The PDK used here is IHP SG13G2 with a modified .lib file: the timing, capacitance and power values were changed, while the .lef, .gds and wire RC files are unchanged. All results below are for the modified .lib, and differ from what the original PDK gives.

## src/rtl/hdmi_vram_scanout.sv

```systemverilog
// Raster timing generator and pixel streamer reading the frame buffer through VRAM port B.
// Define HDMI_VRAM_SCANOUT_RGB332_EN to decode bytes as RGB332; otherwise bytes are grayscale.
module hdmi_vram_scanout #(
  parameter int   H_ACTIVE = 640,
  parameter int   H_FP     = 16,
  parameter int   H_SYNC   = 96,
  parameter int   H_BP     = 48,
  parameter int   V_ACTIVE = 480,
  parameter int   V_FP     = 10,
  parameter int   V_SYNC   = 2,
  parameter int   V_BP     = 33,
  parameter logic HS_POL   = 1'b0,
  parameter logic VS_POL   = 1'b0
) (
  input  logic        clk,
  input  logic        rst,
  input  logic [19:0] frame_base,
  output logic        enb,
  output logic [19:0] addrb,
  input  logic [7:0]  doutb,
  output logic        hsync,
  output logic        vsync,
  output logic        de,
  output logic [23:0] rgb,
  output logic        frame_start
);

  localparam int H_TOTAL = H_ACTIVE + H_FP + H_SYNC + H_BP;
  localparam int V_TOTAL = V_ACTIVE + V_FP + V_SYNC + V_BP;
  localparam int HW      = $clog2(H_TOTAL);
  localparam int VW      = $clog2(V_TOTAL);

  logic [HW-1:0] h_cnt;
  logic [VW-1:0] v_cnt;
  logic [19:0]   row_base;

  logic h_act, v_act, act, h_end, v_end;
  logic h_sync_rgn, v_sync_rgn, first_px;

  logic s1_act, s1_hs, s1_vs, s1_first;

  function automatic logic [23:0] decode(input logic [7:0] p);
`ifdef HDMI_VRAM_SCANOUT_RGB332_EN
    return {p[7:5], p[7:5], p[7:6],
            p[4:2], p[4:2], p[4:3],
            p[1:0], p[1:0], p[1:0], p[1:0]};
`else
    return {p, p, p};
`endif
  endfunction

  // Stage 0 decode of the raster position.
  always_comb begin
    h_end      = (int'(h_cnt) == H_TOTAL - 1);
    v_end      = (int'(v_cnt) == V_TOTAL - 1);
    h_act      = (int'(h_cnt) < H_ACTIVE);
    v_act      = (int'(v_cnt) < V_ACTIVE);
    act        = h_act && v_act;
    h_sync_rgn = (int'(h_cnt) >= H_ACTIVE + H_FP) &&
                 (int'(h_cnt) <  H_ACTIVE + H_FP + H_SYNC);
    v_sync_rgn = (int'(v_cnt) >= V_ACTIVE + V_FP) &&
                 (int'(v_cnt) <  V_ACTIVE + V_FP + V_SYNC);
    first_px   = (h_cnt == '0) && (v_cnt == '0);
    enb        = act;
    addrb      = act ? (row_base + 20'(h_cnt)) : 20'h0;
  end

  always_ff @(posedge clk or posedge rst) begin
    if (rst) begin
      h_cnt <= '0;
      v_cnt <= '0;
    end else if (h_end) begin
      h_cnt <= '0;
      v_cnt <= v_end ? '0 : v_cnt + VW'(1);
    end else begin
      h_cnt <= h_cnt + HW'(1);
    end
  end

  // Row start address advances by one line per active line; frame_base is
  // picked up only at the very last clock of a frame.
  always_ff @(posedge clk or posedge rst) begin
    if (rst) begin
      row_base <= 20'h0;
    end else if (h_end) begin
      if (v_end)
        row_base <= frame_base;
      else if (v_act)
        row_base <= row_base + 20'(H_ACTIVE);
    end
  end

  // Stage 1: flags aligned with doutb.
  always_ff @(posedge clk or posedge rst) begin
    if (rst) begin
      s1_act   <= 1'b0;
      s1_hs    <= 1'b0;
      s1_vs    <= 1'b0;
      s1_first <= 1'b0;
    end else begin
      s1_act   <= act;
      s1_hs    <= h_sync_rgn;
      s1_vs    <= v_sync_rgn;
      s1_first <= first_px;
    end
  end

  // Stage 2: output registers.
  always_ff @(posedge clk or posedge rst) begin
    if (rst) begin
      de          <= 1'b0;
      rgb         <= 24'h0;
      hsync       <= ~HS_POL;
      vsync       <= ~VS_POL;
      frame_start <= 1'b0;
    end else begin
      de          <= s1_act;
      rgb         <= s1_act ? decode(doutb) : 24'h0;
      hsync       <= s1_hs ? HS_POL : ~HS_POL;
      vsync       <= s1_vs ? VS_POL : ~VS_POL;
      frame_start <= s1_first;
    end
  end

endmodule

```

## config.mk

```make
export PLATFORM = ihp-sg13g2
export DESIGN_NAME = hdmi_vram_scanout
export DESIGN_NICKNAME = d
export VERILOG_FILES = /design/src/rtl/hdmi_vram_scanout.sv
export SDC_FILE = /design/constraint.sdc
export NUM_CORES = 1
export LEC_CHECK = 0
export BUFFER_PORTS_ARGS = -buffer_cell sg13g2_buf_2
export CORE_MARGIN = 20
export CORE_UTILIZATION = 50
export DETAILED_ROUTE_END_ITERATION = 10
export GPL_TIMING_DRIVEN = 0
export LIB_FILES = /design/modified/sg13g2_stdcell_typ_1p20V_25C.lib
export PLACE_DENSITY = 0.73
export SLEW_MARGIN = 10
export SYNTH_ARGS = -nofsm -noshare
export SYNTH_HDL_FRONTEND = slang
export SYNTH_SLANG_ARGS = --single-unit
```

## constraint.sdc

```tcl
create_clock -name clk -period 5.1 [get_ports clk]
set_input_delay 1.02 -clock clk [delete_from_list [all_inputs] [get_ports clk]]
set_output_delay 1.02 -clock clk [all_outputs]
set_load 0.02 [all_outputs]
```

## ihp-sg13g2_excerpts/config.mk

```make
# Excerpt of ihp-sg13g2/config.mk
# The design's config.mk overrides what is set with ?=.
export DONT_USE_CELLS += \
sg13g2_lgcp_1 \
sg13g2_sighold \
sg13g2_slgcp_1 \
sg13g2_dfrbp_2
export CORE_MARGIN ?= 17.5
export PLACE_DENSITY ?= 0.65
export MIN_ROUTING_LAYER    ?= Metal2
export MAX_ROUTING_LAYER    ?= Metal5
```

## ihp-sg13g2_excerpts/tech.lef

```lef
# Excerpt of ihp-sg13g2/lef/sg13g2_tech.lef
LAYER Metal2
  TYPE ROUTING ;
  DIRECTION VERTICAL ;
  PITCH 0.48 ;
  WIDTH 0.20 ;
END Metal2
LAYER Metal3
  TYPE ROUTING ;
  DIRECTION HORIZONTAL ;
  PITCH 0.42 ;
  WIDTH 0.20 ;
END Metal3
LAYER Metal4
  TYPE ROUTING ;
  DIRECTION VERTICAL ;
  PITCH 0.48 ;
  WIDTH 0.20 ;
END Metal4
LAYER Metal5
  TYPE ROUTING ;
  DIRECTION HORIZONTAL ;
  PITCH 0.42 ;
  WIDTH 0.20 ;
END Metal5
# Excerpt of ihp-sg13g2/lef/sg13g2_stdcell.lef
SITE CoreSite
  CLASS CORE ;
  SIZE 0.48 BY 3.78 ;
END CoreSite
```

## ihp-sg13g2_excerpts/setRC.tcl

```tcl
# Excerpt of ihp-sg13g2/setRC.tcl
# kohm/um and pF/um, for estimates until the routed wires are extracted.
set_layer_rc -layer Metal2 -resistance 2.53519E-03 -capacitance 1.69121E-04
set_layer_rc -layer Metal3 -resistance 1.54329E-03 -capacitance 1.82832E-04
set_layer_rc -layer Metal4 -resistance 6.31424E-04 -capacitance 1.66454E-04
set_layer_rc -layer Metal5 -resistance 6.84051E-04 -capacitance 8.57431E-05
set_wire_rc -signal -resistance 2.07259E-03 -capacitance 1.73072E-04
set_wire_rc -clock -resistance 2.48603E-03 -capacitance 1.44812E-04
```

## ihp-sg13g2_excerpts/modified/cells.lib

```liberty
/* modified .lib (not the original values) */
/* Excerpt of the modified library that the flow read. It holds, for a selection of cell families,
   the type with the most instances after synthesis (run 1). It also covers part of the worst setup
   path after layout (run 1). Delay tables are given for some arcs of that path, cut to the rows and
   columns near its slews and loads. Of an arc's conditions, only those that set its delay on the
   path are kept. Further tables are examples, with their first few index points only. Other cells,
   attributes and tables are omitted. */
/* /design/modified/sg13g2_stdcell_typ_1p20V_25C.lib (modified) */
library (sg13g2_stdcell_typ_1p20V_25C) {
  delay_model : table_lookup;
  capacitive_load_unit (1,pf);
  leakage_power_unit : "1pW";
  time_unit : "1ns";
  voltage_unit : "1V";
  input_threshold_pct_fall : 50;
  input_threshold_pct_rise : 50;
  nom_voltage : 1.2;
  output_threshold_pct_fall : 50;
  output_threshold_pct_rise : 50;
  slew_lower_threshold_pct_fall : 20;
  slew_lower_threshold_pct_rise : 20;
  slew_upper_threshold_pct_fall : 80;
  slew_upper_threshold_pct_rise : 80;
  power_lut_template (POWER_7x7ds1) {
    variable_1 : input_transition_time;
    variable_2 : total_output_net_capacitance;
  }
  lu_table_template (TIMING_DELAY_7x7ds1) {
    variable_1 : input_net_transition;
    variable_2 : total_output_net_capacitance;
  }
  power_lut_template (passive_POWER_7x1ds1) {
    variable_1 : input_transition_time;
  }
  cell (sg13g2_a21oi_1) {
    area : 9.072;
    cell_leakage_power : 91.5816;
    pin (Y) {
      direction : "output";
      function : "!((A1*A2)+B1)";
      max_capacitance : 0.3;
    }
    pin (A1) {
      direction : "input";
      capacitance : 0.00253169;
    }
    pin (A2) {
      direction : "input";
      capacitance : 0.00256157;
    }
    pin (B1) {
      direction : "input";
      capacitance : 0.00241776;
    }
  }
  cell (sg13g2_a22oi_1) {
    area : 10.8486;
    pin (Y) {
      direction : "output";
      function : "!((A1*A2)+(B1*B2))";
      max_capacitance : 0.3;
      timing () {
        related_pin : "A2";
        timing_sense : negative_unate;
        timing_type : combinational;
        when : "(A1 * B1)";
        cell_fall (TIMING_DELAY_7x7ds1) {
          index_1 ("0.174, 0.3294");
          index_2 ("0.001, 0.0234, 0.039");
          values ( \
            "0.170468, 0.366952, 0.482138", \
            "0.220946, 0.459849, 0.588194" \
          );
        }
      }
    }
    pin (A1) {
      direction : "input";
      capacitance : 0.00260703;
    }
    pin (A2) {
      direction : "input";
      capacitance : 0.00260038;
    }
    pin (B1) {
      direction : "input";
      capacitance : 0.00255181;
    }
    pin (B2) {
      direction : "input";
      capacitance : 0.00253293;
    }
  }
  cell (sg13g2_and2_1) {
    area : 9.072;
    cell_leakage_power : 122.473;
    pin (X) {
      direction : "output";
      function : "(A*B)";
      max_capacitance : 0.3;
      timing () {
        related_pin : "A";
        timing_sense : positive_unate;
        timing_type : combinational;
        cell_rise (TIMING_DELAY_7x7ds1) {
          index_1 ("0.0186, 0.0966");
          index_2 ("0.001, 0.0234, 0.039");
          values ( \
            "0.0696124, 0.141836, 0.187724", \
            "0.103412, 0.176657, 0.222466" \
          );
        }
      }
    }
    pin (A) {
      direction : "input";
      capacitance : 0.00269511;
    }
    pin (B) {
      direction : "input";
      capacitance : 0.00268829;
    }
  }
  cell (sg13g2_buf_1) {
    area : 7.2576;
    cell_leakage_power : 100.388;
    pin (X) {
      direction : "output";
      function : "A";
      max_capacitance : 0.3;
    }
    pin (A) {
      direction : "input";
      capacitance : 0.00219549;
    }
  }
  cell (sg13g2_buf_8) {
    area : 23.5872;
    pin (X) {
      direction : "output";
      function : "A";
      max_capacitance : 2.4;
      timing () {
        related_pin : "A";
        timing_sense : positive_unate;
        timing_type : combinational;
        cell_rise (TIMING_DELAY_7x7ds1) {
          index_1 ("0.0186, 0.0966, 0.174");
          index_2 ("0.001, 0.1872");
          values ( \
            "0.0709554, 0.163463", \
            "0.118972, 0.212973", \
            "0.150211, 0.246705" \
          );
        }
      }
    }
    pin (A) {
      direction : "input";
      capacitance : 0.00830881;
    }
  }
  cell (sg13g2_dfrbpq_1) {
    area : 48.9888;
    cell_leakage_power : 689.197;
    pin (Q) {
      direction : "output";
      function : "IQ";
      max_capacitance : 0.3;
      timing () {
        related_pin : "CLK";
        timing_sense : non_unate;
        timing_type : rising_edge;
        cell_rise (TIMING_DELAY_7x7ds1) {
          index_1 ("0.0186, 0.0966");
          index_2 ("0.001, 0.0234");
          values ( \
            "0.201642, 0.285807", \
            "0.250109, 0.335016" \
          );
        }
      }
    }
    pin (CLK) {
      direction : "input";
      capacitance : 0.00221574;
      internal_power () {
        rise_power (passive_POWER_7x1ds1) {
          index_1 ("0.0186, 0.0966, 0.174");
          values ( \
            "0.0181168, 0.0174832, 0.0175265" \
          );
        }
      }
    }
    pin (D) {
      direction : "input";
      capacitance : 0.0011357;
    }
    pin (RESET_B) {
      direction : "input";
      capacitance : 0.00406933;
    }
    ff (IQ,IQN) {
      clear : "RESET_B'";
      clocked_on : "CLK";
      next_state : "D";
    }
  }
  cell (sg13g2_inv_1) {
    area : 5.4432;
    cell_leakage_power : 57.9629;
    pin (Y) {
      direction : "output";
      function : "!(A)";
      max_capacitance : 0.3;
      timing () {
        related_pin : "A";
        timing_sense : negative_unate;
        timing_type : combinational;
        cell_rise (TIMING_DELAY_7x7ds1) {
          index_1 ("0.0186, 0.0966");
          index_2 ("0.001, 0.0234, 0.039");
          values ( \
            "0.0318753, 0.13159, 0.198612", \
            "0.0617418, 0.197437, 0.26713" \
          );
        }
      }
    }
    pin (A) {
      direction : "input";
      capacitance : 0.00237998;
    }
  }
  cell (sg13g2_mux2_1) {
    area : 18.144;
    cell_leakage_power : 182.291;
    pin (X) {
      direction : "output";
      function : "(!S*A0)+(S*A1)";
      max_capacitance : 0.3;
      timing () {
        related_pin : "S";
        timing_sense : negative_unate;
        timing_type : combinational;
        when : "(A0 * !A1)";
        cell_fall (TIMING_DELAY_7x7ds1) {
          index_1 ("0.174, 0.3294");
          index_2 ("0.001, 0.0234");
          values ( \
            "0.322754, 0.432786", \
            "0.373716, 0.483904" \
          );
        }
      }
    }
    pin (A0) {
      direction : "input";
      capacitance : 0.00258591;
    }
    pin (A1) {
      direction : "input";
      capacitance : 0.00268269;
    }
    pin (S) {
      direction : "input";
      capacitance : 0.00469679;
    }
  }
  cell (sg13g2_nand2_1) {
    area : 7.2576;
    cell_leakage_power : 51.9972;
    pin (Y) {
      direction : "output";
      function : "!(A*B)";
      max_capacitance : 0.3;
      timing () {
        related_pin : "A";
        timing_sense : negative_unate;
        timing_type : combinational;
        cell_rise (TIMING_DELAY_7x7ds1) {
          index_1 ("0.0186, 0.0966");
          index_2 ("0.001, 0.0234");
          values ( \
            "0.0324867, 0.12421", \
            "0.062499, 0.185204" \
          );
        }
      }
    }
    pin (A) {
      direction : "input";
      capacitance : 0.00297251;
    }
    pin (B) {
      direction : "input";
      capacitance : 0.00306746;
    }
  }
  cell (sg13g2_nor2_1) {
    area : 7.2576;
    cell_leakage_power : 63.0219;
    pin (Y) {
      direction : "output";
      function : "!(A+B)";
      max_capacitance : 0.3;
    }
    pin (A) {
      direction : "input";
      capacitance : 0.00258458;
    }
    pin (B) {
      direction : "input";
      capacitance : 0.0024812;
    }
  }
  cell (sg13g2_nor3_1) {
    area : 9.072;
    pin (Y) {
      direction : "output";
      function : "!(A+B+C)";
      max_capacitance : 0.3;
      timing () {
        related_pin : "A";
        timing_sense : negative_unate;
        timing_type : combinational;
        cell_rise (TIMING_DELAY_7x7ds1) {
          index_1 ("0.0186, 0.0966, 0.174");
          index_2 ("0.001, 0.0234, 0.039");
          values ( \
            "0.103635, 0.372063, 0.556392", \
            "0.138159, 0.409028, 0.593935", \
            "0.159126, 0.438322, 0.623518" \
          );
        }
      }
    }
    pin (A) {
      direction : "input";
      capacitance : 0.00255933;
    }
    pin (B) {
      direction : "input";
      capacitance : 0.00256892;
    }
    pin (C) {
      direction : "input";
      capacitance : 0.00246395;
    }
  }
  cell (sg13g2_o21ai_1) {
    area : 9.072;
    cell_leakage_power : 163.366;
    pin (Y) {
      direction : "output";
      function : "!((A1+A2)*B1)";
      max_capacitance : 0.3;
      timing () {
        related_pin : "A2";
        timing_sense : negative_unate;
        timing_type : combinational;
        cell_rise (TIMING_DELAY_7x7ds1) {
          index_1 ("0.0966, 0.174");
          index_2 ("0.001, 0.0234");
          values ( \
            "0.167884, 0.481305", \
            "0.207315, 0.547778" \
          );
        }
      }
      internal_power () {
        related_pin : "B1";
        rise_power (POWER_7x7ds1) {
          index_1 ("0.0186, 0.0966, 0.174");
          index_2 ("0.001, 0.0234");
          values ( \
            "0.0024166, 0.00314943", \
            "0.00219775, 0.00281263", \
            "0.00240933, 0.00260621" \
          );
        }
      }
    }
    pin (A1) {
      direction : "input";
      capacitance : 0.0028321;
    }
    pin (A2) {
      direction : "input";
      capacitance : 0.0028061;
    }
    pin (B1) {
      direction : "input";
      capacitance : 0.00269609;
    }
  }
  cell (sg13g2_or2_1) {
    area : 9.072;
    cell_leakage_power : 91.916;
    pin (X) {
      direction : "output";
      function : "(A+B)";
      max_capacitance : 0.3;
      timing () {
        related_pin : "A";
        timing_sense : positive_unate;
        timing_type : combinational;
        cell_rise (TIMING_DELAY_7x7ds1) {
          index_1 ("0.0186, 0.0966");
          index_2 ("0.001, 0.0234, 0.039");
          values ( \
            "0.071022, 0.15415, 0.208875", \
            "0.117848, 0.201635, 0.256428" \
          );
        }
      }
    }
    pin (A) {
      direction : "input";
      capacitance : 0.00214781;
    }
    pin (B) {
      direction : "input";
      capacitance : 0.00199849;
    }
  }
  cell (sg13g2_xnor2_1) {
    area : 14.5152;
    cell_leakage_power : 198.662;
    pin (Y) {
      direction : "output";
      function : "!(A^B)";
      max_capacitance : 0.3;
      timing () {
        related_pin : "A";
        timing_sense : non_unate;
        timing_type : combinational;
        cell_rise (TIMING_DELAY_7x7ds1) {
          index_1 ("0.0186, 0.0966");
          index_2 ("0.001, 0.0234, 0.039");
          values ( \
            "0.0718029, 0.246068, 0.364778", \
            "0.108158, 0.28853, 0.40772" \
          );
        }
      }
      internal_power () {
        related_pin : "B";
        rise_power (POWER_7x7ds1) {
          index_1 ("0.0186, 0.0966");
          index_2 ("0.001, 0.0234");
          values ( \
            "0.0117729, 0.011724", \
            "0.0112739, 0.0115072" \
          );
        }
      }
    }
    pin (A) {
      direction : "input";
      capacitance : 0.004385;
    }
    pin (B) {
      direction : "input";
      capacitance : 0.00396888;
    }
  }
}
```

(results with the modified .lib)
Word level (Yosys, flattened, before mapping)
Index checks and enable logic that the tools add are counted.
{ "op_classes": {"addsub": 4, "multipliers": 0, "div": 0, "magnitude_cmp": 6, "eq_ne": 2, "n_shift": 0, "n_mux": 8, "bitwise_logic": 0, "reduce_logical": 8} }
{ "ops": {"columns": ["cell", "n"], "rows": [
  ["20-bit two-way mux", 3],
  ["24-bit two-way mux", 1],
  ["10-bit by 1-bit adder with 10-bit output (second input constant)", 2],
  ["20-bit by 10-bit adder with 20-bit output", 1],
  ["20-bit by 10-bit adder with 20-bit output (second input constant)", 1],
  ["10-bit logical NOT", 2],
  ["10-bit < comparator (second input constant)", 2],
  ["10-bit by 9-bit < comparator with 1-bit output (second input constant)", 2],
  ["10-bit two-way mux", 2],
  ["10-bit == test (second input constant)", 1],
  ["10-bit by 9-bit == test with 1-bit output (second input constant)", 1],
  ["10-bit greater-or-equal comparator (second input constant)", 1],
  ["10-bit by 9-bit greater-or-equal comparator with 1-bit output (second input constant)", 1],
  ["1-bit logical AND", 4],
  ["1-bit two-way mux", 2],
  ["2-bit AND reduction", 1],
  ["2-bit nonzero test", 1]
]} }
{ "totals": {"regBits": 72, "latchBits": 0, "mem_bits_rw": 0, "romBits": 0, "inputBits": 30, "memories": 0} }

Depth between registers and ports, before layout
Gate-level depths: netlist (run 1).
{ "depth": {"word_depth": 3, "depth_mapped": 9, "depth_no_buf": 7} }

Worst setup path after synthesis (run 1)
OpenSTA, ideal clock, no wires.
{ "synth_timing": {"path_type": "register to output", "startpoint": "register h_cnt[4]", "endpoint": "output port addrb[14]", "arrival_ps": 2401, "required_time_ps": 4080, "slack_ps": 1679, "path_stages_with_launch": 10, "n_path_buf": 2, "path_cell_list": "dfrbpq_1 > buf_8 > a22oi_1 > o21ai_1 > a221oi_1 > a221oi_1 > nor4_2 > buf_4 > nor3_1 > mux2_1"} }
{ "synth_between": {"elab_chain_cells": 3} }
{ "synth_lines": {"columns": ["element", "line", "rtl"], "rows": [
  ["start: declaration", "33", "logic [HW-1:0] h_cnt;"],
  ["start signal: assignment", "76", "h_cnt <= h_cnt + HW'(1);"],
  ["branches (longest 2 deep; another with 20-bit by 10-bit adder with 20-bit output)", null, null],
  ["20-bit two-way mux (*)", "65", "addrb = act ? (row_base + 20'(h_cnt)) : 20'h0;"],
  ["end: declaration", "19", "output logic [19:0] addrb,"]
]} }
Every way passes the cells marked *.

Worst setup path in the final report (run 1)
{ "layout_timing": {"startpoint": "register h_cnt[4]", "endpoint": "output port addrb[12]"} }
The elaborated chain is that of the path after synthesis.

The excerpt's cells in the synthesized netlist (run 1)
{ "synth_cells_by_type": {"columns": ["cell", "n", "total_area_um2"], "rows": [
  ["dfrbpq_1", 56, 2743.4],
  ["nor2_1", 44, 319.3],
  ["o21ai_1", 37, 335.7],
  ["nand2_1", 35, 254.0],
  ["buf_1", 34, 246.8],
  ["xnor2_1", 23, 333.8],
  ["inv_1", 22, 119.8],
  ["and2_1", 19, 172.4],
  ["a21oi_1", 17, 154.2],
  ["mux2_1", 14, 254.0],
  ["nor3_1", 14, 127.0],
  ["a22oi_1", 7, 75.9],
  ["or2_1", 6, 54.4],
  ["buf_8", 2, 47.2],
  ["types not in the excerpt (16)", 75, 869.1],
  ["total", 405, 6107.0]
]} }

Slew, load and delay along the final worst setup path (run 1)
With extracted wires. A load is pins plus wire; the timer also models wire resistance, so a delay can differ from the table's value at that load.
{ "layout_path_start": {"path_type": "register to output", "launch_clock_arrival_ns": 0.2980} }
{ "layout_arcs": {"columns": ["cell", "pins", "edge_in_out", "wire_delay_in_ns", "in_slew_ns", "fanout", "load_pF", "arc_delay_ns"], "rows": [
  ["dfrbpq_1", "CLK->Q", "rise->rise", 0.0000, 0.0532, 1, 0.0088, 0.2525],
  ["buf_8", "A->X", "rise->rise", 0.0000, 0.0586, 2, 0.0088, 0.0994],
  ["buf_1", "A->X", "rise->rise", 0.0001, 0.0254, 8, 0.0358, 0.1938],
  ["a22oi_1", "A2->Y", "rise->fall", 0.0008, 0.1924, 2, 0.0075, 0.2349],
  ["o21ai_1", "A2->Y", "fall->rise", 0.0001, 0.1482, 4, 0.0157, 0.4122],
  ["a221oi_1", "B2->Y", "rise->fall", 0.0002, 0.3714, 1, 0.0048, 0.2745],
  ["a221oi_1", "A2->Y", "fall->rise", 0.0000, 0.1921, 4, 0.0202, 0.5990],
  ["nor4_2", "A->Y", "rise->fall", 0.0003, 0.5327, 3, 0.0182, 0.2588],
  ["buf_4", "A->X", "fall->fall", 0.0004, 0.1817, 3, 0.0103, 0.1690],
  ["buf_1", "A->X", "fall->fall", 0.0000, 0.0377, 8, 0.0320, 0.1721],
  ["nor3_1", "A->Y", "fall->rise", 0.0002, 0.1330, 1, 0.0070, 0.2221],
  ["mux2_1", "S->X", "rise->fall", 0.0001, 0.2199, 1, 0.0042, 0.3536],
  ["buf_2", "A->X", "fall->fall", 0.0000, 0.0646, 1, 0.0238, 0.1438]
]} }
{ "layout_capture": {"arrival_ns": 3.6864, "required_time_ns": 4.0800, "slack_ns": 0.3936} }

(results with the modified .lib)
==> results.toml, run 1 <==
[synth]
synth-seq-area-share_pct = 44.9
synth-seq-cells = 56
syn_area_um2 = 6110
postSynthNetCount = 435
synth.yosys.warnings = 1
synth_cells = 405
synth_area_per_cell_um2 = 15.1
yosys.cell_types.count = 30

[critical_path]
worstPathRequired_ps = 4080
worst_flop_to_flop_path_startpoint = "v_cnt[7]$_DFFE_PP0P_"
crit_start_category = "flip-flop"
worst-path-max-fanout = 8
setup.worst_path.start = "h_cnt[4]$_DFF_PP0_"
setup.worst_path.class = "reg -> out"
worst_setup_path_end_kind = "output port"
arrival_time_at_the_worst_endpoint_ps = 3690
ff2ff_setup_slack_ps = 2080

[pwr]
seq_power_share_pct = 79.4
pwr-share-comb_pct = 3.6
net-switching-power_mw = 0.100
power.share.clock_pct = 17.0
power.density_nw_per_um2 = 164
cellLeakagePower_nw = 312
vdd.ir_drop.worst_mv = 2.81
swShare_pct = 8.51
cell_internal_pwr_mw = 1.07

[global_routing]
groute.layer.metal3.usage_pct = 12.1
gr_peak_layer = "Metal2"
wire_length_of_the_first_global_routing_pass_mm = 19.7
total_track_usage_pct = 7.72
antenna_found_initial = 0
grt.overflow.total = 0
first_global_vias = 3115
pin_count_of_the_biggest_net_entering_global_routing = 9
global_route.usage.metal4_pct = 0
grt.metal2_usage_pct = 19.6

[die]
fp.dieArea_um2 = 22700
taps = 0
standard_cell_row_count = 28
num_io_pins = 79
die-height_um = 151
core_um2 = 11600
initial_utilization_pct = 52.5
dieWidth_um = 151

[final_layout]
areaGrowthSynthToFinish_pct = 17.2
insertedDiodeCount = 0
final_layout_size_suffix_gt1_share_pct = 17.9
finalNetCount = 553

[sta]
timing.final.setup_violations = 0
relSlewSlack_pct = 73.3
hold_viol_final = 0
whs_ps = 259
fin_crit_sh_pct = 92.3
fin_setup_tns_ps = 0
worst_margin_slew_ps = 669
skew_ps = 12.5
rsz0062_at_grt = "no"
clock_period_minus_worst_slack_ps = 4710
maxSlewViolCount = 0
number_of_max_fanout_violations_in_the_final_report = 0
fmax_mhz = 212

[routing]
totalWireLength_mm = 12.9
detail_route.first_pass.iterations = 4
postRouteAntennaNets = 0
post_drt_via_cell_ratio = 5.88
detailroute.via_count = 3064
drc = 0
number_of_drc_markers_in_iteration_0 = 129
mean_routed_wirelength_per_cell_um = 24.8

[clock_tree]
clkSlewWorstSetupHoldPaths_ps = 50
cts.htree.levels = 3
post_cts.resized_instances = 0
tritoncts = "done"
number_of_buffers_added_by_the_clock_tree_synthesis_step = 9
cts_root_buffer = "buf_4"
worst_skew_pair.late_latency_ps = 310
cts_max_path_buffers = 2
postCtsSetupRepairBufs = 0
clkSinkCount = 56
post_cts_hold_buffer_count = 0

[place]
hpwl_mm = 10.3
io_buffers = 78
routability_cong = 0.516

[job]
max_cap_violations = 0

[hold_path]
min_path_type = "reg -> reg"
worst_hold_launch = "s1_hs$_DFF_PP0_"

[status]
status = "complete, no violations"
-- metrics by stage --
| stage | utilization [%] | cells | setup WS, ps | power, mW | cell area [um2] |
|---|---|---|---|---|---|
| after floorplan | - | 405 | 1680 | 0.965 | 6110 |
| final | 61.5 | 521 | 394 | 1.17 | 7160 |
| after global routing | 61.5 | 521 | 211 | 1.19 | 7160 |
| after CTS | 61.5 | 521 | 399 | 1.18 | 7160 |
| after global placement | 58.6 | 483 | 1270 | 0.991 | 6810 |
| after detailed placement | 60.4 | 512 | 772 | 0.991 | 7030 |
-- worst max-delay path, stage by stage, from the launching register on --
cell and delay [ps]:
dfrbpq_1 250, buf_8 100, buf_1 190, a22oi_1 230, o21ai_1 410, a221oi_1 270, a221oi_1 600, nor4_2 260
buf_4 170, buf_1 170, nor3_1 220, mux2_1 350, buf_2 140
-- state kept, by name, summed over array words and instances (netlist names) --
register     count
v_cnt           10
row_base        20
s1_act           1
s1_first         1
s1_hs            1
de               1
vsync            1
s1_vs            1
rgb              8
hsync            1
h_cnt           10
frame_start      1
-- cells by family (layout without fill, tap and decap cells) --
family                    after synthesis  in the layout  synth area share, %
AOI/OAI and AO/OA                      73             73                 12.0
DFF                                    56             56                 44.9
muxes                                  14             14                 4.16
and+or+nand+nor                       174            174                 25.1
xor gates and xnor gates               28             28                 6.66
buffers and inverters                  60            176                 7.16
-- metal layers --
layer	vias to the layer above	routed length (um)
Metal1	1638	-
Metal5	-	0
Metal3	53	5740
Metal4	0	220
Metal2	1373	6940
-- cells in the final DEF (no fill, tap or decap), drive strengths merged --
cell type	count
a21o	4
nand4	7
and3	2
xor2	5
a22oi	7
or2	6
or3	4
a221oi	8
nor3	15
a21oi	17
dfrbpq	56
xnor2	23
and2	19
nor4	7
nor2	44
and4	4
o21ai	37
or4	2
nand2	35
nand3	17
inv	22
nand2b	7
mux2	14
nor2b	5
buf	154
-- power by group through the flow --
stage	sequential [mW]	combinational (mW)	clock, mW
2_1_floorplan	0.952	0.0134	0
3_3_place_gp	0.952	0.0396	0
3_5_place_dp	0.948	0.0427	0
4_1_cts	0.932	0.0427	0.205
5_1_grt	0.931	0.0447	0.219
6_report	0.933	0.0421	0.200
-- synthesized netlist by cell type --
cell type | instances | area share [%]
and4_1 | 4 | 0.95
nand2_1 | 35 | 4.2
a21o_1 | 4 | 0.83
buf_8 | 2 | 0.77
nor4_2 | 1 | 0.36
a21oi_1 | 17 | 2.5
nor3_1 | 14 | 2.1
nor4_1 | 6 | 1.1
inv_1 | 22 | 2.0
mux2_1 | 14 | 4.2
or4_1 | 2 | 0.48
a221oi_1 | 8 | 1.9
o21ai_1 | 37 | 5.5
a22oi_1 | 7 | 1.2
nor2_1 | 44 | 5.2
xnor2_1 | 23 | 5.5
buf_1 | 34 | 4.0
or2_1 | 6 | 0.89
dfrbpq_1 | 56 | 45
nand3_1 | 17 | 2.5
and2_1 | 19 | 2.8
nor3_2 | 1 | 0.27
or3_1 | 4 | 0.83
and3_1 | 2 | 0.42
xor2_1 | 5 | 1.2
nand4_1 | 7 | 1.2
buf_4 | 1 | 0.24
nor2b_1 | 5 | 0.74
buf_2 | 1 | 0.15
nand2b_1 | 7 | 1.0
-- layout make-up --
type                    count  area (um2)
inverters                  22         120
multi-input cells         289        2930
clock buffers               9         131
repair buffers            107         918
fillers                   629        4480
plain buffers              38         318
flip-flops and latches     56        2740
-- path summary, 6_finish.rpt --
path                                             to  cells after the start
max                                       addrb[12]                     12
max in group asynchronous      v_cnt[7]$_DFFE_PP0P_                      5
min                                 hsync$_DFF_PP1_                      0
min reg2reg                         hsync$_DFF_PP1_                      0
max reg2reg                row_base[16]$_DFFE_PP0P_                     11
min in group asynchronous  row_base[17]$_DFFE_PP0P_                      3
Note: power is estimated with default switching activity, not from simulation.
==> run 2: changes to the inputs <==
--- a/config.mk
+++ b/config.mk
@@ -8,10 +8,11 @@
 export BUFFER_PORTS_ARGS = -buffer_cell sg13g2_buf_2
 export CORE_MARGIN = 20
 export CORE_UTILIZATION = 50
+export CTS_CLUSTER_SIZE = 4
 export DETAILED_ROUTE_END_ITERATION = 10
 export GPL_TIMING_DRIVEN = 0
 export LIB_FILES = /design/modified/sg13g2_stdcell_typ_1p20V_25C.lib
-export PLACE_DENSITY = 0.73
+export PLACE_DENSITY = 0.75
 export SLEW_MARGIN = 10
 export SYNTH_ARGS = -nofsm -noshare
 export SYNTH_HDL_FRONTEND = slang
(results with the modified .lib)
==> results.toml, run 2 (synthesis gave the netlist of run 1 again) <==
[clock_tree]
worst_skew_pair.late_latency_ps = 320
cts.htree.levels = 3
clkSlewWorstSetupHoldPaths_ps = 50
postCtsSetupRepairBufs = 0
post_cts_hold_buffer_count = 0
post_cts.resized_instances = 0
tritoncts = "done"
clkSinkCount = 56
cts_root_buffer = "buf_4"
number_of_buffers_added_by_the_clock_tree_synthesis_step = 9
cts_max_path_buffers = 2

[global_routing]
total_track_usage_pct = 7.89
antenna_found_initial = 0
grt.overflow.total = 0
first_global_vias = 3050
wire_length_of_the_first_global_routing_pass_mm = 19.9
pin_count_of_the_biggest_net_entering_global_routing = 9

[routing]
mean_routed_wirelength_per_cell_um = 25.5
number_of_drc_markers_in_iteration_0 = 241
detailroute.via_count = 3165
postRouteAntennaNets = 0
totalWireLength_mm = 13.3
drc = 0
detail_route.first_pass.iterations = 4
post_drt_via_cell_ratio = 6.07

[die]
dieWidth_um = 151
core_um2 = 11600
die-height_um = 151
fp.dieArea_um2 = 22700
initial_utilization_pct = 52.5
num_io_pins = 79
taps = 0
standard_cell_row_count = 28

[sta]
fin_setup_tns_ps = 0
clock_period_minus_worst_slack_ps = 4780
maxSlewViolCount = 0
timing.final.setup_violations = 0
fmax_mhz = 209
number_of_max_fanout_violations_in_the_final_report = 0
rsz0062_at_grt = "no"
relSlewSlack_pct = 73.7
whs_ps = 261
worst_margin_slew_ps = 660
skew_ps = 13.2
fin_crit_sh_pct = 93.8
hold_viol_final = 0

[job]
max_cap_violations = 0

[status]
status = "complete, no violations"

[final_layout]
finalNetCount = 553
areaGrowthSynthToFinish_pct = 17.2
insertedDiodeCount = 0
layout_common_cells = "79 x buf_2, 63 x buf_1, 56 x dfrbpq_1"
mostFrequentLayoutCell = "buf_2"
finish.utilization_pct = 61.5
largest_register_ffs = 20
top_register = "row_base"
biggestRegsByFlops = "row_base (20), h_cnt (10), v_cnt (10)"
final_layout_size_suffix_gt1_share_pct = 17.9

[critical_path]
ff2ff_path_depth = 11
worstReg2RegEnd = "row_base[9]$_DFFE_PP0P_"
worst_flop_to_flop_path_startpoint = "v_cnt[7]$_DFFE_PP0P_"
worst_setup_path_end_kind = "output port"
ff2ff_setup_slack_ps = 2040
worstPathRequired_ps = 4080
setup.worst_path.class = "reg -> out"
worst-path-max-fanout = 8
crit_start_category = "flip-flop"
arrival_time_at_the_worst_endpoint_ps = 3760

[hold_path]
worst_hold_end = "vsync$_DFF_PP1_"
min_path_type = "reg -> reg"
worst_hold_launch = "s1_vs$_DFF_PP0_"
hold_path_depth = 0

[pwr]
vdd.ir_drop.worst_mv = 2.96
cellLeakagePower_nw = 310
power.density_nw_per_um2 = 164

[place]
hpwl_mm = 10.5
routability_cong = 0.516
io_buffers = 78
## run 2: cell counts in the layout (fill, tap and decap cells not counted)
Identical to the previous run, type by type.
## run 2: power breakdown
| group | switching [mW] | internal, mW |
|---|---|---|
| registers | 0.00106 | 0.932 |
| clock network | 0.0817 | 0.117 |
| logic | 0.0170 | 0.0257 |
## run 2: layout make-up
class	instances	area, um2
fill	629	4480
multi-input combinational	289	2930
sequential	56	2740
timing repair buffer	107	918
buffer	38	318
clock buffer	9	131
inverter	22	120
## run 2: how the worst max path moves through the flow
stage                       startpoint         to  slack [ps]  cells past startpoint
floorplan           h_cnt[4]$_DFF_PP0_  addrb[14]        1680                      9
global placement    h_cnt[4]$_DFF_PP0_  addrb[14]        1290                     10
detailed placement  h_cnt[4]$_DFF_PP0_  addrb[11]         750                     12
CTS                 h_cnt[4]$_DFF_PP0_  addrb[12]         360                     12
global route        h_cnt[4]$_DFF_PP0_  addrb[11]          50                     12
finish              h_cnt[4]$_DFF_PP0_  addrb[12]         320                     12
## run 2: critical path: stages, from the launching register on
cell	delay [ps]
dfrbpq_1	260
buf_8	110
buf_1	210
a22oi_1	250
o21ai_1	450
a221oi_1	300
a221oi_1	550
nor4_2	250
buf_4	170
buf_1	180
nor3_1	230
mux2_1	370
buf_2	150
## run 2: per-layer routing
metal,GRT usage [%],vias up,wire length (um)
Metal3,12.2,78,5800
Metal5,0,-,0
Metal1,-,1645,-
Metal4,0.145,0,437
Metal2,20.1,1442,7060
## run 2: through the flow
stage | cell area (um2) | power [mW] | worst slack (ps) | instances
6_report | 7160 | 1.17 | 316 | 521
5_1_grt | 7160 | 1.19 | 47.1 | 521
4_1_cts | 7160 | 1.18 | 364 | 521
3_5_place_dp | 7030 | 0.991 | 747 | 512
3_3_place_gp | 6810 | 0.991 | 1290 | 483
2_1_floorplan | 6110 | 0.965 | 1680 | 405
==> run 3: changes to the inputs <==
--- a/config.mk
+++ b/config.mk
@@ -7,12 +7,12 @@
 export LEC_CHECK = 0
 export BUFFER_PORTS_ARGS = -buffer_cell sg13g2_buf_2
 export CORE_MARGIN = 20
-export CORE_UTILIZATION = 50
+export CORE_UTILIZATION = 45
 export CTS_CLUSTER_SIZE = 4
 export DETAILED_ROUTE_END_ITERATION = 10
 export GPL_TIMING_DRIVEN = 0
 export LIB_FILES = /design/modified/sg13g2_stdcell_typ_1p20V_25C.lib
-export PLACE_DENSITY = 0.75
+export PLACE_DENSITY = 0.68
 export SLEW_MARGIN = 10
 export SYNTH_ARGS = -nofsm -noshare
 export SYNTH_HDL_FRONTEND = slang
(results with the modified .lib)
==> results.toml, run 3 (synthesis gave the netlist of run 1 again) <==
[status]
status = "complete, no violations"

[final_layout]
fillers = 767
finalInstanceArea_um2 = 7160
areaGrowthSynthToFinish_pct = 17.2
finalNetCount = 553
biggestRegsByFlops = "row_base (20), h_cnt (10), v_cnt (10)"
final_layout_size_suffix_gt1_share_pct = 17.9
fin_cells = 521
multi_input_logic_area_um2 = 2930
largest_register_ffs = 20
mostFrequentLayoutCell = "buf_2"
finish.utilization_pct = 54.3
regArea_um2 = 2740
insertedDiodeCount = 0
top_register = "row_base"
layout_common_cells = "79 x buf_2, 63 x buf_1, 56 x dfrbpq_1"

[routing]
totalWireLength_mm = 13.4
detail_route.first_pass.iterations = 4
post_drt_via_cell_ratio = 6.14
detailroute.via_count = 3197
postRouteAntennaNets = 0
mean_routed_wirelength_per_cell_um = 25.8
drc = 0
number_of_drc_markers_in_iteration_0 = 254

[global_routing]
global_route.usage.metal4_pct = 0
grt.metal2_usage_pct = 19.3
groute.layer.metal3.usage_pct = 11.2
grt.overflow.total = 0
pin_count_of_the_biggest_net_entering_global_routing = 9
gr_peak_layer = "Metal2"
total_track_usage_pct = 7.38
first_global_vias = 3176
wire_length_of_the_first_global_routing_pass_mm = 20.5
antenna_found_initial = 0

[critical_path]
worst-path-buf-inv = 5
path_delay_family = "compound AO/OA/AOI/OAI gates"
setup.worst_path.start = "h_cnt[4]$_DFF_PP0_"
crit_start_category = "flip-flop"
crit_path_max_incr_delay_ps = 570
worstReg2RegEnd = "row_base[13]$_DFFE_PP0P_"
ff2ff_setup_slack_ps = 2100
arrival_time_at_the_worst_endpoint_ps = 3730
worst_flop_to_flop_path_startpoint = "v_cnt[7]$_DFFE_PP0P_"
worst_setup_path_end_kind = "output port"
critical_path.cell_chain = "buf_8 > buf_1 > a22oi_1 > o21ai_1 > a221oi_1 > a221oi_1 > nor4_2 > buf_4 > buf_1 > nor3_1 > mux2_1 > buf_2"
critPathSlowestCell = "a221oi_1"
worstPathRequired_ps = 4080
ff2ff_path_depth = 11
setup.worst_path.class = "reg -> out"
worst-path-max-fanout = 8

[clock_tree]
tritoncts = "done"
number_of_buffers_added_by_the_clock_tree_synthesis_step = 9
postCtsSetupRepairBufs = 0
post_cts.resized_instances = 0
cts_max_path_buffers = 2
clkSlewWorstSetupHoldPaths_ps = 60
worst_skew_pair.late_latency_ps = 300
post_cts_hold_buffer_count = 0
cts.htree.levels = 3
clkSinkCount = 56
cts_root_buffer = "buf_4"

[sta]
clock_period_minus_worst_slack_ps = 4750
maxSlewViolCount = 0
hold_viol_final = 0
rsz0062_at_grt = "no"
number_of_max_fanout_violations_in_the_final_report = 0
fin_crit_sh_pct = 93.0
relSlewSlack_pct = 75.0
skew_ps = 14.1
fin_setup_tns_ps = 0
timing.final.setup_violations = 0
worst_margin_slew_ps = 628
fmax_mhz = 211
worst_slack_ps = 355
whs_ps = 260

[place]
postPlaceCellArea_um2 = 7030
pre_cts_ws_ps = 747
routability_cong = 0.496
dpl.cell_count = 512
io_buffers = 78
hpwl_mm = 10.6

[pwr]
vdd.ir_drop.worst_mv = 3.15
total_power_mw = 1.18
power.density_nw_per_um2 = 164
cellLeakagePower_nw = 403

[hold_path]
worst_hold_launch = "s1_hs$_DFF_PP0_"
min_path_type = "reg -> reg"
worst_hold_end = "hsync$_DFF_PP1_"
hold_path_depth = 0

[die]
dieWidth_um = 156
num_io_pins = 79
initial_utilization_pct = 46.4
core_um2 = 13200
taps = 0
die-height_um = 156
fp.dieArea_um2 = 24500
standard_cell_row_count = 30

[job]
max_cap_violations = 0
[run 3: cell counts in the layout (fill, tap and decap cells not counted)]
Identical to the previous run, type by type.
[run 3: per-layer routing]
metal / up-vias / wire length, um
Metal1: 1646 / -
Metal4: 2 / 530
Metal5: - / 24
Metal3: 100 / 5530
Metal2: 1449 / 7330
[run 3: area by class of cell]
type / instances / share of cell area [%]
sequential: 56 / 38.3
multi-input combinational: 289 / 40.9
clock buffer: 9 / 1.83
buffer: 38 / 4.44
inverter: 22 / 1.67
timing repair buffer: 107 / 12.8
[run 3: power breakdown]
part	switching, mW	internal [mW]
clock network	0.0847	0.117
registers	0.00100	0.931
logic	0.0167	0.0257
total	0.102	1.07
[run 3: worst reg2reg max path: cells and delay by family (launching register included)]
kind	cells	stage delay [ps]
AO/OA/AOI/OAI	2	350
buffers and inverters	4	880
flip-flops	1	270
AND/OR/NAND/NOR	5	1330
[run 3: how the worst max path moves through the flow]
stage,endpoint,depth (start not counted)
final,addrb[11],12
after global routing,addrb[11],12
after CTS,addrb[11],12
after detailed placement,addrb[11],12
after global placement,addrb[14],10
after floorplan,addrb[14],9
